$ cat config.mk
export PLATFORM = ihp-sg13g2
export DESIGN_NAME = seg7_multidigit_counter
export DESIGN_NICKNAME = d
export VERILOG_FILES = /design/src/rtl/seg7_pkg.sv /design/src/rtl/seg7_decoder.sv /design/src/rtl/seg7_multidigit_counter.sv
export SDC_FILE = /design/constraint.sdc
export NUM_CORES = 1
export LEC_CHECK = 0
export BUFFER_PORTS_ARGS = -buffer_cell sg13g2_buf_2
export CAP_MARGIN = 20
export CORE_UTILIZATION = 50
export DETAILED_ROUTE_END_ITERATION = 8
export PLACE_DENSITY_LB_ADDON = 0.12
export RECOVER_POWER = 25
export REMOVE_ABC_BUFFERS = 1
export SYNTH_ARGS = -nofsm -noshare
export SYNTH_HDL_FRONTEND = slang
export SYNTH_SLANG_ARGS = --single-unit
$ cat constraint.sdc
create_clock -name clk -period 5.2 [get_ports clk]
set_input_delay 1.56 -clock clk [delete_from_list [all_inputs] [get_ports clk]]
set_output_delay 1.56 -clock clk [all_outputs]
set_load 0.02 [all_outputs]
$ cat src/rtl/seg7_pkg.sv
// Shared types and constants for the multi-digit seven-segment counter:
// BCD digit type, segment encoding table ({g,f,e,d,c,b,a}, active-high) and blank pattern.
package seg7_pkg;

  typedef logic [3:0] bcd_digit_t;

  localparam logic [6:0] SEG_BLANK = 7'h00;

  localparam logic [6:0] SEG_TABLE [10] = '{
    7'h3F, 7'h06, 7'h5B, 7'h4F, 7'h66,
    7'h6D, 7'h7D, 7'h07, 7'h7F, 7'h6F
  };

endpackage

$ cat src/rtl/seg7_decoder.sv
// Combinational BCD digit to seven-segment decode with a blank override.
module seg7_decoder
  import seg7_pkg::*;
(
  input  bcd_digit_t  digit,
  input  logic        blank,
  output logic [6:0]  segments
);

  // Codes above 9 cannot occur in the counter; they decode to blank for safety.
  always_comb begin
    segments = SEG_BLANK;
    if (!blank && digit <= 4'd9) segments = SEG_TABLE[digit];
  end

endmodule

$ cat src/rtl/seg7_multidigit_counter.sv
// DIGITS-wide BCD up/down counter on a prescaled tick, driving a time-multiplexed
// seven-segment display. Optional leading-zero blanking: SEG7_LEADING_ZERO_BLANK_EN.
module seg7_multidigit_counter
  import seg7_pkg::*;
#(
  parameter int MAX_COUNT = 10_000_000,
  parameter int DIGITS    = 4,
  parameter int SCAN_DIV  = 1000
) (
  input  logic                  clk,
  input  logic                  rst,
  input  logic                  up_down,
  input  logic                  pause,
  input  logic                  clear,
  output logic [DIGITS-1:0]     digit_sel,
  output logic [6:0]            segments,
  output logic                  tick,
  output logic [4*DIGITS-1:0]   value_bcd
);

  localparam int PW = $clog2(MAX_COUNT);
  localparam int SW = (SCAN_DIV > 1) ? $clog2(SCAN_DIV) : 1;
  localparam int IW = (DIGITS > 1) ? $clog2(DIGITS) : 1;
  localparam int VW = 4 * DIGITS;

  logic [PW-1:0]     pres_q, pres_d;
  logic [VW-1:0]     value_q, value_d, bcd_step;
  logic              tick_q, tick_d;
  logic [SW-1:0]     scan_q, scan_d;
  logic [IW-1:0]     idx_q, idx_d;
  logic [DIGITS-1:0] digit_sel_q, digit_sel_d;
  logic [6:0]        segments_q, segments_d;
  logic              pres_wrap, scan_wrap, carry, blank;
  bcd_digit_t        cur_digit;

  assign pres_wrap = (pres_q == PW'(MAX_COUNT - 1));
  assign scan_wrap = (scan_q == SW'(SCAN_DIV - 1));

  // Ripple BCD step: carry (up) or borrow (down) moves up while digits wrap.
  always_comb begin
    bcd_step = value_q;
    carry    = 1'b1;
    for (int i = 0; i < DIGITS; i++) begin
      if (carry) begin
        if (up_down) begin
          if (value_q[i*4 +: 4] == 4'd9) bcd_step[i*4 +: 4] = 4'd0;
          else begin
            bcd_step[i*4 +: 4] = value_q[i*4 +: 4] + 4'd1;
            carry = 1'b0;
          end
        end else begin
          if (value_q[i*4 +: 4] == 4'd0) bcd_step[i*4 +: 4] = 4'd9;
          else begin
            bcd_step[i*4 +: 4] = value_q[i*4 +: 4] - 4'd1;
            carry = 1'b0;
          end
        end
      end
    end
  end

  // Clear beats pause and tick; pause freezes prescaler and count only.
  always_comb begin
    pres_d  = pres_q + PW'(1);
    value_d = value_q;
    tick_d  = 1'b0;
    if (clear) begin
      pres_d  = '0;
      value_d = '0;
    end else if (pause) begin
      pres_d  = pres_q;
    end else if (pres_wrap) begin
      pres_d  = '0;
      value_d = bcd_step;
      tick_d  = 1'b1;
    end
  end

  always_comb begin
    scan_d = scan_wrap ? '0 : scan_q + SW'(1);
    idx_d  = idx_q;
    if (scan_wrap) idx_d = (idx_q == IW'(DIGITS - 1)) ? '0 : idx_q + IW'(1);
  end

  always_comb begin
    cur_digit   = '0;
    blank       = 1'b0;
    digit_sel_d = '0;
    for (int i = 0; i < DIGITS; i++) begin
      digit_sel_d[i] = (idx_q == IW'(i));
      if (idx_q == IW'(i)) cur_digit = value_q[i*4 +: 4];
    end
`ifdef SEG7_LEADING_ZERO_BLANK_EN
    // Blank when the selected digit and everything above it are zero; digit 0 always shows.
    blank = (idx_q != '0);
    for (int i = 0; i < DIGITS; i++) begin
      if (IW'(i) >= idx_q && value_q[i*4 +: 4] != 4'd0) blank = 1'b0;
    end
`endif
  end

  seg7_decoder u_decoder (
    .digit    (cur_digit),
    .blank    (blank),
    .segments (segments_d)
  );

  always_ff @(posedge clk or posedge rst) begin
    if (rst) begin
      pres_q      <= '0;
      value_q     <= '0;
      tick_q      <= 1'b0;
      scan_q      <= '0;
      idx_q       <= '0;
      digit_sel_q <= DIGITS'(1);
      segments_q  <= SEG_TABLE[0];
    end else begin
      pres_q      <= pres_d;
      value_q     <= value_d;
      tick_q      <= tick_d;
      scan_q      <= scan_d;
      idx_q       <= idx_d;
      digit_sel_q <= digit_sel_d;
      segments_q  <= segments_d;
    end
  end

  assign digit_sel = digit_sel_q;
  assign segments  = segments_q;
  assign tick      = tick_q;
  assign value_bcd = value_q;

endmodule

==> results of run 1 <==
per-stage QoR:
| step | setup slack [ns] | hold WS, ns | utilization, % |
|---|---|---|---|
| after floorplan | 2.31 | 0.269 | - |
| after global placement | 2.43 | 0.279 | 54.0 |
| final | 2.69 | 0.293 | 56.9 |
| after CTS | 2.71 | 0.299 | 56.9 |
| after detailed placement | 2.36 | 0.290 | 54.0 |
| after global routing | 2.61 | 0.320 | 56.9 |
worst max-delay path, delay by kind of cell:
family | cells | cell delay, ns
AND/OR/NAND/NOR | 3 | 0.56
buffers and inverters | 2 | 0.26
AO/OA/AOI/OAI | 1 | 0.14
multiplexers | 1 | 0.19
power by group:
part	switching [mW]	internal (mW)	total (mW)
combinational	0.0174	0.00766	0.0251
clock	0.134	0.231	0.365
sequential	0.000571	0.664	0.665
worst max path at each step:
stage	start	depth (start not counted)	slack (ns)	to
5_1_grt	up_down	7	2.61	value_bcd[14]
2_1_floorplan	rst	1	2.31	digit_sel[0]
3_5_place_dp	up_down	7	2.36	value_bcd[14]
4_1_cts	up_down	7	2.71	value_bcd[14]
6_report	up_down	7	2.69	value_bcd[14]
3_3_place_gp	up_down	7	2.43	value_bcd[14]
cells in the final DEF, fill, tap and decap left out, types with 19 or more instances in the layout:
cell      synthesis  layout
buf_2             6      32
o21ai_1          25      25
nor2_1           47      47
buf_1            25      35
nand2_1          20      20
nand3_1          20      20
xnor2_1          23      23
dfrbpq_1         64      64
inv_1            24      24
a21oi_1          19      19
cells in the mapped netlist (5+ instances only):
cell / n
dfrbpq_1: 64
nor2_1: 47
buf_1: 25
o21ai_1: 25
inv_1: 24
xnor2_1: 23
nand2_1: 20
nand3_1: 20
a21oi_1: 19
nand2b_1: 17
nor2b_1: 12
xor2_1: 12
nor3_1: 11
or2_1: 10
mux2_1: 9
nand4_1: 9
a22oi_1: 8
and2_1: 8
and3_1: 8
or3_1: 8
nand3b_1: 7
nor4_1: 7
a221oi_1: 6
and4_1: 6
buf_2: 6
a21o_1: 5
cell families (layout without fill, tap and decap cells):
kind of cell,after synthesis,after routing
compound gates,63,63
xor+xnor,35,35
buf+inv,57,108
flops,64,64
mux,12,12
simple gates,199,199
routing by layer:
layer / share of wire, % / global-route usage, %
Metal2: 53 / 18.6
Metal3: 44 / 11.0
Metal4: 2.4 / 0.0196
Metal5: 0 / 0
registers in the layout (all words and copies together), names as in the netlist:
register,flops
digit_sel,4
tick,1
scan_q,10
pres_q,24
segments,7
idx_q,2
value_bcd,16
layout make-up:
cell class	instances	area, um^2	share of cell area [%]
inverter	24	131	1.73
timing repair buffer	67	544	7.23
multi-input combinational	309	3330	44.2
clock buffer	17	392	5.20
sequential	64	3140	41.6
==> impl_metrics.yaml, run 1 <==
synth:
  synth_xor_area_share_pct: 7.41
  synth_top_area_share_pct: 45.7
  post_synth.cell_area_avg_um2: 15.9
  synthTopCellsByArea: "dfrbpq_1 46%, nor2_1 5.0%, xnor2_1 4.9%"
  synth_area_leader_cell: "dfrbpq_1"
  seq_area_frac_synth_pct: 45.7
  yosys.area_share.simple_pct: 27.8
  synthMuxAreaShare_pct: 4.05
  synth_compound_area_share_pct: 9.28
  synth_comb_area_leader: "simple AND/OR/NAND/NOR gates"
  ys.flop_type: "dfrbpq_1"
  syn-cell-area_mm2: 0.00686
  synth_seq_cells: 64
  yosysWarnings: 1
  synth.distinct_cells: 33
  synthCells: 430
place:
  gp_congestion: 0.494
  dpl.cell_count: 464
  port_buffers: 32
  dpl_cell_area_mm2: 0.00714
  dp_hpwl_um: 8590
clocking:
  cts_setup_buffers: 0
  root_buffer: "buf_4"
  cts_buffer_depth: 2
  cts_made_buffers: 17
  cts_hold_buf: 0
  clk-insertion-delay-late_ns: 0.33
  cts_sinks: 64
  clk_pin_slew_ns: 0.03
  post_cts_resize_count: 0
  htreeDepth: 4
  cts_tree: "done"
setup_path:
  crit_arrival_ns: 2.72
  reg2reg_to: "value_bcd[14]"
  slowest_delay_ns: 0.23
  worstSetupPathType: "in -> reg"
  worstPathRequired_ns: 5.41
  r2r_cells: 5
  path_max_fanout: 8
  r2r-start: "pres_q[2]"
  start_kind: "primary input"
  crit_path_end_kind: "register"
  cp_cell_sequence: "buf_2 > buf_1 > nand3_1 > a22oi_1 > and3_1 > nand3b_1 > mux2_1"
  crit_path_top_delay_cell: "nand3b_1"
  reg2reg_slack_ns: 3.72
die:
  fp.dieH_um: 152
  die_w_um: 152
  io_pins: 33
  nWellTaps: 0
  core_area_mm2: 0.0132
  rows: 30
  initial_core_util_pct: 51.9
  die_area_mm2: 0.0231
grt:
  gr-total-overflow: 0
  grt_pass1_vias: 3146
  grtUsageTotal_pct: 7.18
  antenna_found_initial: 0
  grt_pass1_wl_um: 19500
  grt_max_degree: 17
pwr:
  power_mw: 1.06
  leakagePower_nw: 391
  peakVddDrop_uv: 1470
  power_density_mw_per_mm2: 140
finish:
  drive_gt1_share_pct: 11.6
  finalNetCount: 488
  fill_cells: 731
  final_area_mm2: 0.00753
  areaGrowthSynthToFinish_pct: 9.79
  final_cells: 481
  n_antenna_cell: 0
routing:
  wl_metal3_um: 5070
  drt-pass1-iter-count: 4
  vias: 3105
  wl_um: 11500
  drc: 0
  wl_metal2_um: 6130
  wire_per_inst_um: 23.9
  vias_per_cell: 6.46
  wl_metal4_um: 273
  ant_nets: 0
  drt_iter0_drc: 196
sta:
  drv_fanout: 1
  setup_viol: 0
  fin_crit_sh_pct: 48.2
  setup_tns_ns: 0
  slew_headroom_pct: 86.0
  max_freq_mhz: 399
  rsz0062_at_grt: "no"
  hold_violations: 0
  worst_slew_pin_slew_ns: 0.352
  final_max_slew_viol_count: 0
  skew_ns: 0.00842
  fin_crit_ns: 2.51
run_status:
  status: "finished, violations left"
  violations: "max-fanout violations"
worst_hold_path:
  hold_depth: 1
  holdPathEnd: "scan_q[2]"
  holdCritStartpoint: "scan_q[2]"
  hp-class: "reg -> reg"
run:
  max_cap_viol_count: 0
Power figures use the tool's default switching activity.
==> inputs of run 2 (changes only) <==
Settings changed: ABC_AREA set to 1.
Clock period 5.2 ns to 2.29 ns, I/O delays scaled along.
==> run 2 against run 1 <==
Net effect: the flow still finishes with violations (max-fanout violations); sequential power rose by 130%; design area shrank 5.5%; register-to-register slack got worse by 3.0 ns; sequential cell count did not move; core utilization rose by 0.87 points; global-route usage up 0.075 points; area after synthesis decreased by 7.5%; wire length is 6.7% lower; clock power rose by 130%; worst hold slack got worse by 0.025 ns.
==> impl_metrics.yaml, run 2 <==
routing:
  top_layer_used: "Metal4"
  wl_metal4_um: 180
  vias: 2982
  wl_metal3_um: 5040
  drt_iter0_drc: 212
  wl_metal2_um: 5480
  ant_nets: 0
  wl_um: 10700
  drt-pass1-iter-count: 4
  drc: 0
  wire_per_inst_um: 21.1
  vias_per_cell: 5.88
sta:
  timing.final.ws_setup_ns: 0.693
  fin_crit_ns: 1.60
  holdWs_ns: 0.268
  final_max_slew_viol_count: 0
  rsz0062_at_grt: "no"
  setup_viol: 0
  fin_crit_sh_pct: 69.7
  skew_ns: 0.00678
  drv_fanout: 1
  worst_slew_pin_slew_ns: 0.287
  max_freq_mhz: 626
  setup_tns_ns: 0
  hold_violations: 0
  slew_headroom_pct: 88.6
synth:
  post_synth.cell_area_avg_um2: 14.3
  synth_most_common_cell: "inv_1"
  synth_seq_cells: 64
  synthTopCellsByArea: "dfrbpq_1 49%, nand2_1 7.3%, nor2_1 7.2%"
  synth_commonest_cells: "74 x inv_1, 64 x dfrbpq_1, 64 x nand2_1"
  synth_area_leader_cell: "dfrbpq_1"
  syn-cell-area_mm2: 0.00634
  synth_top_area_share_pct: 49.4
  synthCells: 444
  ys.flop_type: "dfrbpq_1"
  yosysWarnings: 1
  seq_area_frac_synth_pct: 49.4
  synth.distinct_cells: 28
place:
  dpl_cell_area_mm2: 0.00674
  dp_hpwl_um: 8250
  port_buffers: 32
  dp_slack_ns: 0.394
  gp_congestion: 0.471
  dpl.cell_count: 490
clocking:
  cts_sinks: 64
  cts_buffer_depth: 2
  clk_pin_slew_ns: 0.03
  clk-insertion-delay-late_ns: 0.33
  post_cts_resize_count: 0
  root_buffer: "buf_4"
  cts_setup_buffers: 0
  cts_made_buffers: 17
  cts_tree: "done"
  cts_hold_buf: 0
  htreeDepth: 4
setup_path:
  worstSetupPathType: "in -> reg"
  crit_arrival_ns: 1.79
  reg2reg_slack_ns: 0.75
  crit_path_end_kind: "register"
  path_max_fanout: 7
  critPathLaunch: "up_down"
  endpoint: "value_bcd[15]"
  worstPathRequired_ns: 2.48
  start_kind: "primary input"
  r2r_cells: 9
  r2r-start: "pres_q[0]"
  reg2reg_to: "pres_q[23]"
die:
  rows: 29
  fp.dieH_um: 148
  die_area_mm2: 0.0218
  io_pins: 33
  initial_core_util_pct: 51.5
  nWellTaps: 0
  die_w_um: 148
  core_area_mm2: 0.0123
pwr:
  swShare_pct: 15.9
  power_density_mw_per_mm2: 352
  power_frac_comb_pct: 4.7
  power_mw: 2.50
  cellInternalPower_mw: 2.10
  leakagePower_nw: 354
  pwr-share-clk_pct: 33.1
  seqPwrFrac_pct: 62.2
  peakVddDrop_uv: 3720
  power_switching_mw: 0.398
finish:
  fill_cells: 692
  mostFrequentLayoutCell: "inv_1"
  finalNetCount: 514
  n_antenna_cell: 0
  final_cell_mix: "74 x inv_1, 64 x nand2_1, 64 x dfrbpq_1"
  areaGrowthSynthToFinish_pct: 12.2
  regMostFlops: "pres_q"
  largest_register_ffs: 24
  utilization_pct: 57.8
  drive_gt1_share_pct: 13.6
  final_area_mm2: 0.00712
  final_cells: 507
run_status:
  violations: "max-fanout violations"
  status: "finished, violations left"
grt:
  gr-total-overflow: 0
  grtUsageTotal_pct: 7.25
  antenna_found_initial: 0
  grt_max_degree: 17
  grt_pass1_vias: 3127
  grt_pass1_wl_um: 18300
run:
  max_cap_viol_count: 0
worst_hold_path:
  hp-class: "reg -> reg"
[run 2: cell types whose count changed after synthesis, sizes merged, moves of 9 or more]
cell    before  now
nand2b      17    5
xnor2       23   13
inv         24   76
buf         33    4
nor2        48   65
xor2        12    3
or2         10    0
or3          9    0
nand2       20   66
nor3        11   33
[run 2: layout make-up]
class / instances / area [um^2] / area share [%]
multi-input cells: 300 / 2750 / 38.7
repair buffers: 50 / 421 / 5.92
flip-flops and latches: 64 / 3140 / 44.1
inverters: 76 / 417 / 5.86
clock buffers: 17 / 392 / 5.51
[run 2: kinds of logic after synthesis]
| kind of cell | count (synthesis) | share of synthesized area, % |
|---|---|---|
| muxes | 1 | 0.286 |
| DFF | 64 | 49.4 |
| xor gates and xnor gates | 16 | 3.66 |
| AOI/OAI and AO/OA | 68 | 10.1 |
| buffers and inverters | 80 | 7.04 |
| and+or+nand+nor | 215 | 29.5 |
[run 2: power groups by stage]
stage / clock (mW) / sequential [mW] / combinational [mW]
global placement: 0 / 1.57 / 0.119
CTS: 0.851 / 1.56 / 0.120
global route: 0.904 / 1.56 / 0.133
finish: 0.829 / 1.56 / 0.118
floorplan: 0 / 1.57 / 0.0732
detailed placement: 0 / 1.57 / 0.119
[run 2: metal layers]
layer	vias to the layer above	global-route usage, %
Metal5	-	0
Metal4	0	0.0634
Metal3	41	12.1
Metal2	1334	17.5
Metal1	1607	-
[run 2: critical path, cell delays in order]
cell     delay [ns]
buf_2          0.08
inv_1          0.13
buf_1          0.17
a21oi_1        0.07
inv_1          0.06
nand2_1        0.07
nor2_1         0.08
nand4_1        0.16
nand2_1        0.16
nand2_1        0.07
o21ai_1        0.05
[run 2: worst min path at each step]
stage,cells past startpoint,slack [ns],from,endpoint
after floorplan,1,0.25,scan_q[0],scan_q[0]
after CTS,1,0.27,scan_q[0],scan_q[0]
after global routing,1,0.29,scan_q[0],scan_q[0]
after global placement,1,0.26,scan_q[0],scan_q[0]
final,1,0.27,scan_q[0],scan_q[0]
after detailed placement,1,0.26,scan_q[0],scan_q[0]
==> inputs of run 3 (changes only) <==
Clock period 2.29 ns to 1.5 ns, I/O delays scaled along.
==> run 3 against run 2 <==
Net effect: the flow still finishes with violations (max-fanout violations); clock skew shrank 0.0031 ns; design area grew 2.4%; total power grew 53%; sequential power grew 52%; wire length is essentially flat; via count grew 1.7%; sequential share of layout area shrank 1.0 points; worst setup slack lost 0.58 ns; non-clock buffer count grew 16; critical path depth shrank 1; count of clock-buffer cells in the layout is the same; core utilization grew 1.4 points; critical path type is now reg -> reg; largest cell class unchanged.
==> impl_metrics.yaml, run 3 (same netlist as run 2, synthesis figures left out) <==
run_status:
  status: "finished, violations left"
  violations: "max-fanout violations"
clocking:
  clk-insertion-delay-late_ns: 0.33
  root_buffer: "buf_4"
  clk_pin_slew_ns: 0.03
  cts_buffer_depth: 2
  htreeDepth: 4
  cts_made_buffers: 17
  cts_sinks: 64
  cts_hold_buf: 0
  cts_tree: "done"
finish:
  seqCellArea_mm2: 0.00314
  fill_cells: 680
  final_cells: 523
  multiInputGateArea_mm2: 0.00278
  regMostFlops: "pres_q"
  mostFrequentLayoutCell: "inv_1"
  drive_gt1_share_pct: 15.3
  largest_register_ffs: 24
  n_antenna_cell: 0
  utilization_pct: 59.2
  final_area_mm2: 0.00728
  final_cell_mix: "74 x inv_1, 64 x dfrbpq_1, 62 x nand2_1, 62 x nor2_1, 35 x buf_2"
  finalNetCount: 530
  areaGrowthSynthToFinish_pct: 14.8
pwr:
  pwr-share-clk_pct: 33.0
  seqPwrFrac_pct: 62.1
  peakVddDrop_uv: 7270
  leakagePower_nw: 348
  cellInternalPower_mw: 3.22
  swShare_pct: 15.8
  power_density_mw_per_mm2: 525
  power_frac_comb_pct: 4.9
  power_switching_mw: 0.605
sta:
  max_freq_mhz: 720
  fin_crit_sh_pct: 92.6
  final_max_slew_viol_count: 0
  setup_tns_ns: 0
  slew_headroom_pct: 91.3
  setup_viol: 0
  hold_violations: 0
  skew_ns: 0.00369
  fin_crit_ns: 1.39
  worst_slew_pin_slew_ns: 0.218
  drv_fanout: 1
  holdWs_ns: 0.265
setup_path:
  cp_common_cell: "nor3_2"
  crit_arrival_ns: 1.60
  slowest_delay_ns: 0.21
  worstPathRequired_ns: 1.71
  r2r-start: "pres_q[0]"
  path_max_fanout: 4
  worstSetupPathType: "reg -> reg"
  cp_cell_sequence: "nand2_2 > nor3_2 > nand3_1 > nor3_2 > nand3_1 > buf_4 > nor3_2 > nand2_2 > nand2b_2 > nor2b_2"
  reg2reg_to: "pres_q[22]"
  reg2reg_slack_ns: 0.11
  crit_path_top_delay_cell: "dfrbpq_1"
  cp_top_family: "simple AND/OR/NAND/NOR gates"
  crit_path_end_kind: "register"
  r2r_cells: 10
  start_kind: "register"
  crit_buf_inv: 1
grt:
  grt_pass1_vias: 3129
  grtUsageTotal_pct: 7.23
  gr-total-overflow: 0
  grt_max_degree: 17
  grt_pass1_wl_um: 18200
  antenna_found_initial: 0
die:
  die_area_mm2: 0.0218
  nWellTaps: 0
  core_area_mm2: 0.0123
  die_w_um: 148
  rows: 29
  io_pins: 33
  fp.dieH_um: 148
  initial_core_util_pct: 51.5
place:
  dpl_cell_area_mm2: 0.00685
  port_buffers: 32
  dp_hpwl_um: 8380
  gp_congestion: 0.470
  dpl.cell_count: 504
routing:
  drt_iter0_drc: 113
  ant_nets: 0
  wl_um: 10700
  drc: 0
  drt-pass1-iter-count: 4
  wire_per_inst_um: 20.5
  vias_per_cell: 5.80
  vias: 3034
worst_hold_path:
  holdCritStartpoint: "scan_q[0]"
  hp-class: "reg -> reg"
  holdPathEnd: "scan_q[0]"
  hold_depth: 1
run:
  max_cap_viol_count: 0
run 3: changes by cell type in the layout (fill, tap and decap cells not counted), moves of 2 or more:
cell | before | now
buf_1 | 18 | 29
buf_2 | 32 | 35
buf_4 | 1 | 3
nand2_1 | 64 | 62
nand2_2 | 2 | 4
run 3: what timing repair did:
item	CTS	global route
gates resized for setup	0	5
setup endpoints to repair	0	17
setup buffers	0	2
run 3: power groups by stage:
stage | Sequential, mW | Clock [mW] | Combinational (mW)
after floorplan | 2.40 | 0 | 0.112
after global placement | 2.39 | 0 | 0.187
after detailed placement | 2.39 | 0 | 0.189
after CTS | 2.37 | 1.29 | 0.190
after global routing | 2.37 | 1.36 | 0.213
final | 2.37 | 1.26 | 0.188
run 3: worst register-to-register path: cells and delay by family (launching register included):
kind	cells	stage delay, ns
buffers and inverters	1	0.10
flip-flops	1	0.21
AND/OR/NAND/NOR	9	0.96
run 3: per-stage QoR:
| stage | setup slack (ns) | total power [mW] |
|---|---|---|
| 5_1_grt | -0.0138 | 3.95 |
| 6_report | 0.111 | 3.82 |
| 3_3_place_gp | 0.0732 | 2.58 |
| 3_5_place_dp | 0.0218 | 2.58 |
| 4_1_cts | 0.0221 | 3.85 |
| 2_1_floorplan | -0.279 | 2.52 |
run 3: final cells by class:
type / instances / share of cell area, %
sequential: 64 / 43.0
multi-input combinational: 300 / 38.2
timing repair buffer: 66 / 7.65
clock buffer: 17 / 5.38
inverter: 76 / 5.73
run 3: how the worst max path moves through the flow:
stage          startpoint            end  depth (start not counted)
2_1_floorplan         rst   digit_sel[0]                          1
3_5_place_dp      up_down  value_bcd[13]                         10
5_1_grt        pres_q[13]  value_bcd[10]                         11
4_1_cts         pres_q[0]   value_bcd[9]                         11
6_report        pres_q[0]     pres_q[22]                         10
3_3_place_gp    pres_q[0]   value_bcd[9]                         11
run 3: layer usage:
metal | track usage [%] | vias to the layer above | wire length (um)
Metal5 | 0 | - | 0
Metal1 | - | 1638 | -
Metal2 | 17.3 | 1345 | 5460
Metal3 | 12.1 | 51 | 5060
Metal4 | 0 | 0 | 192
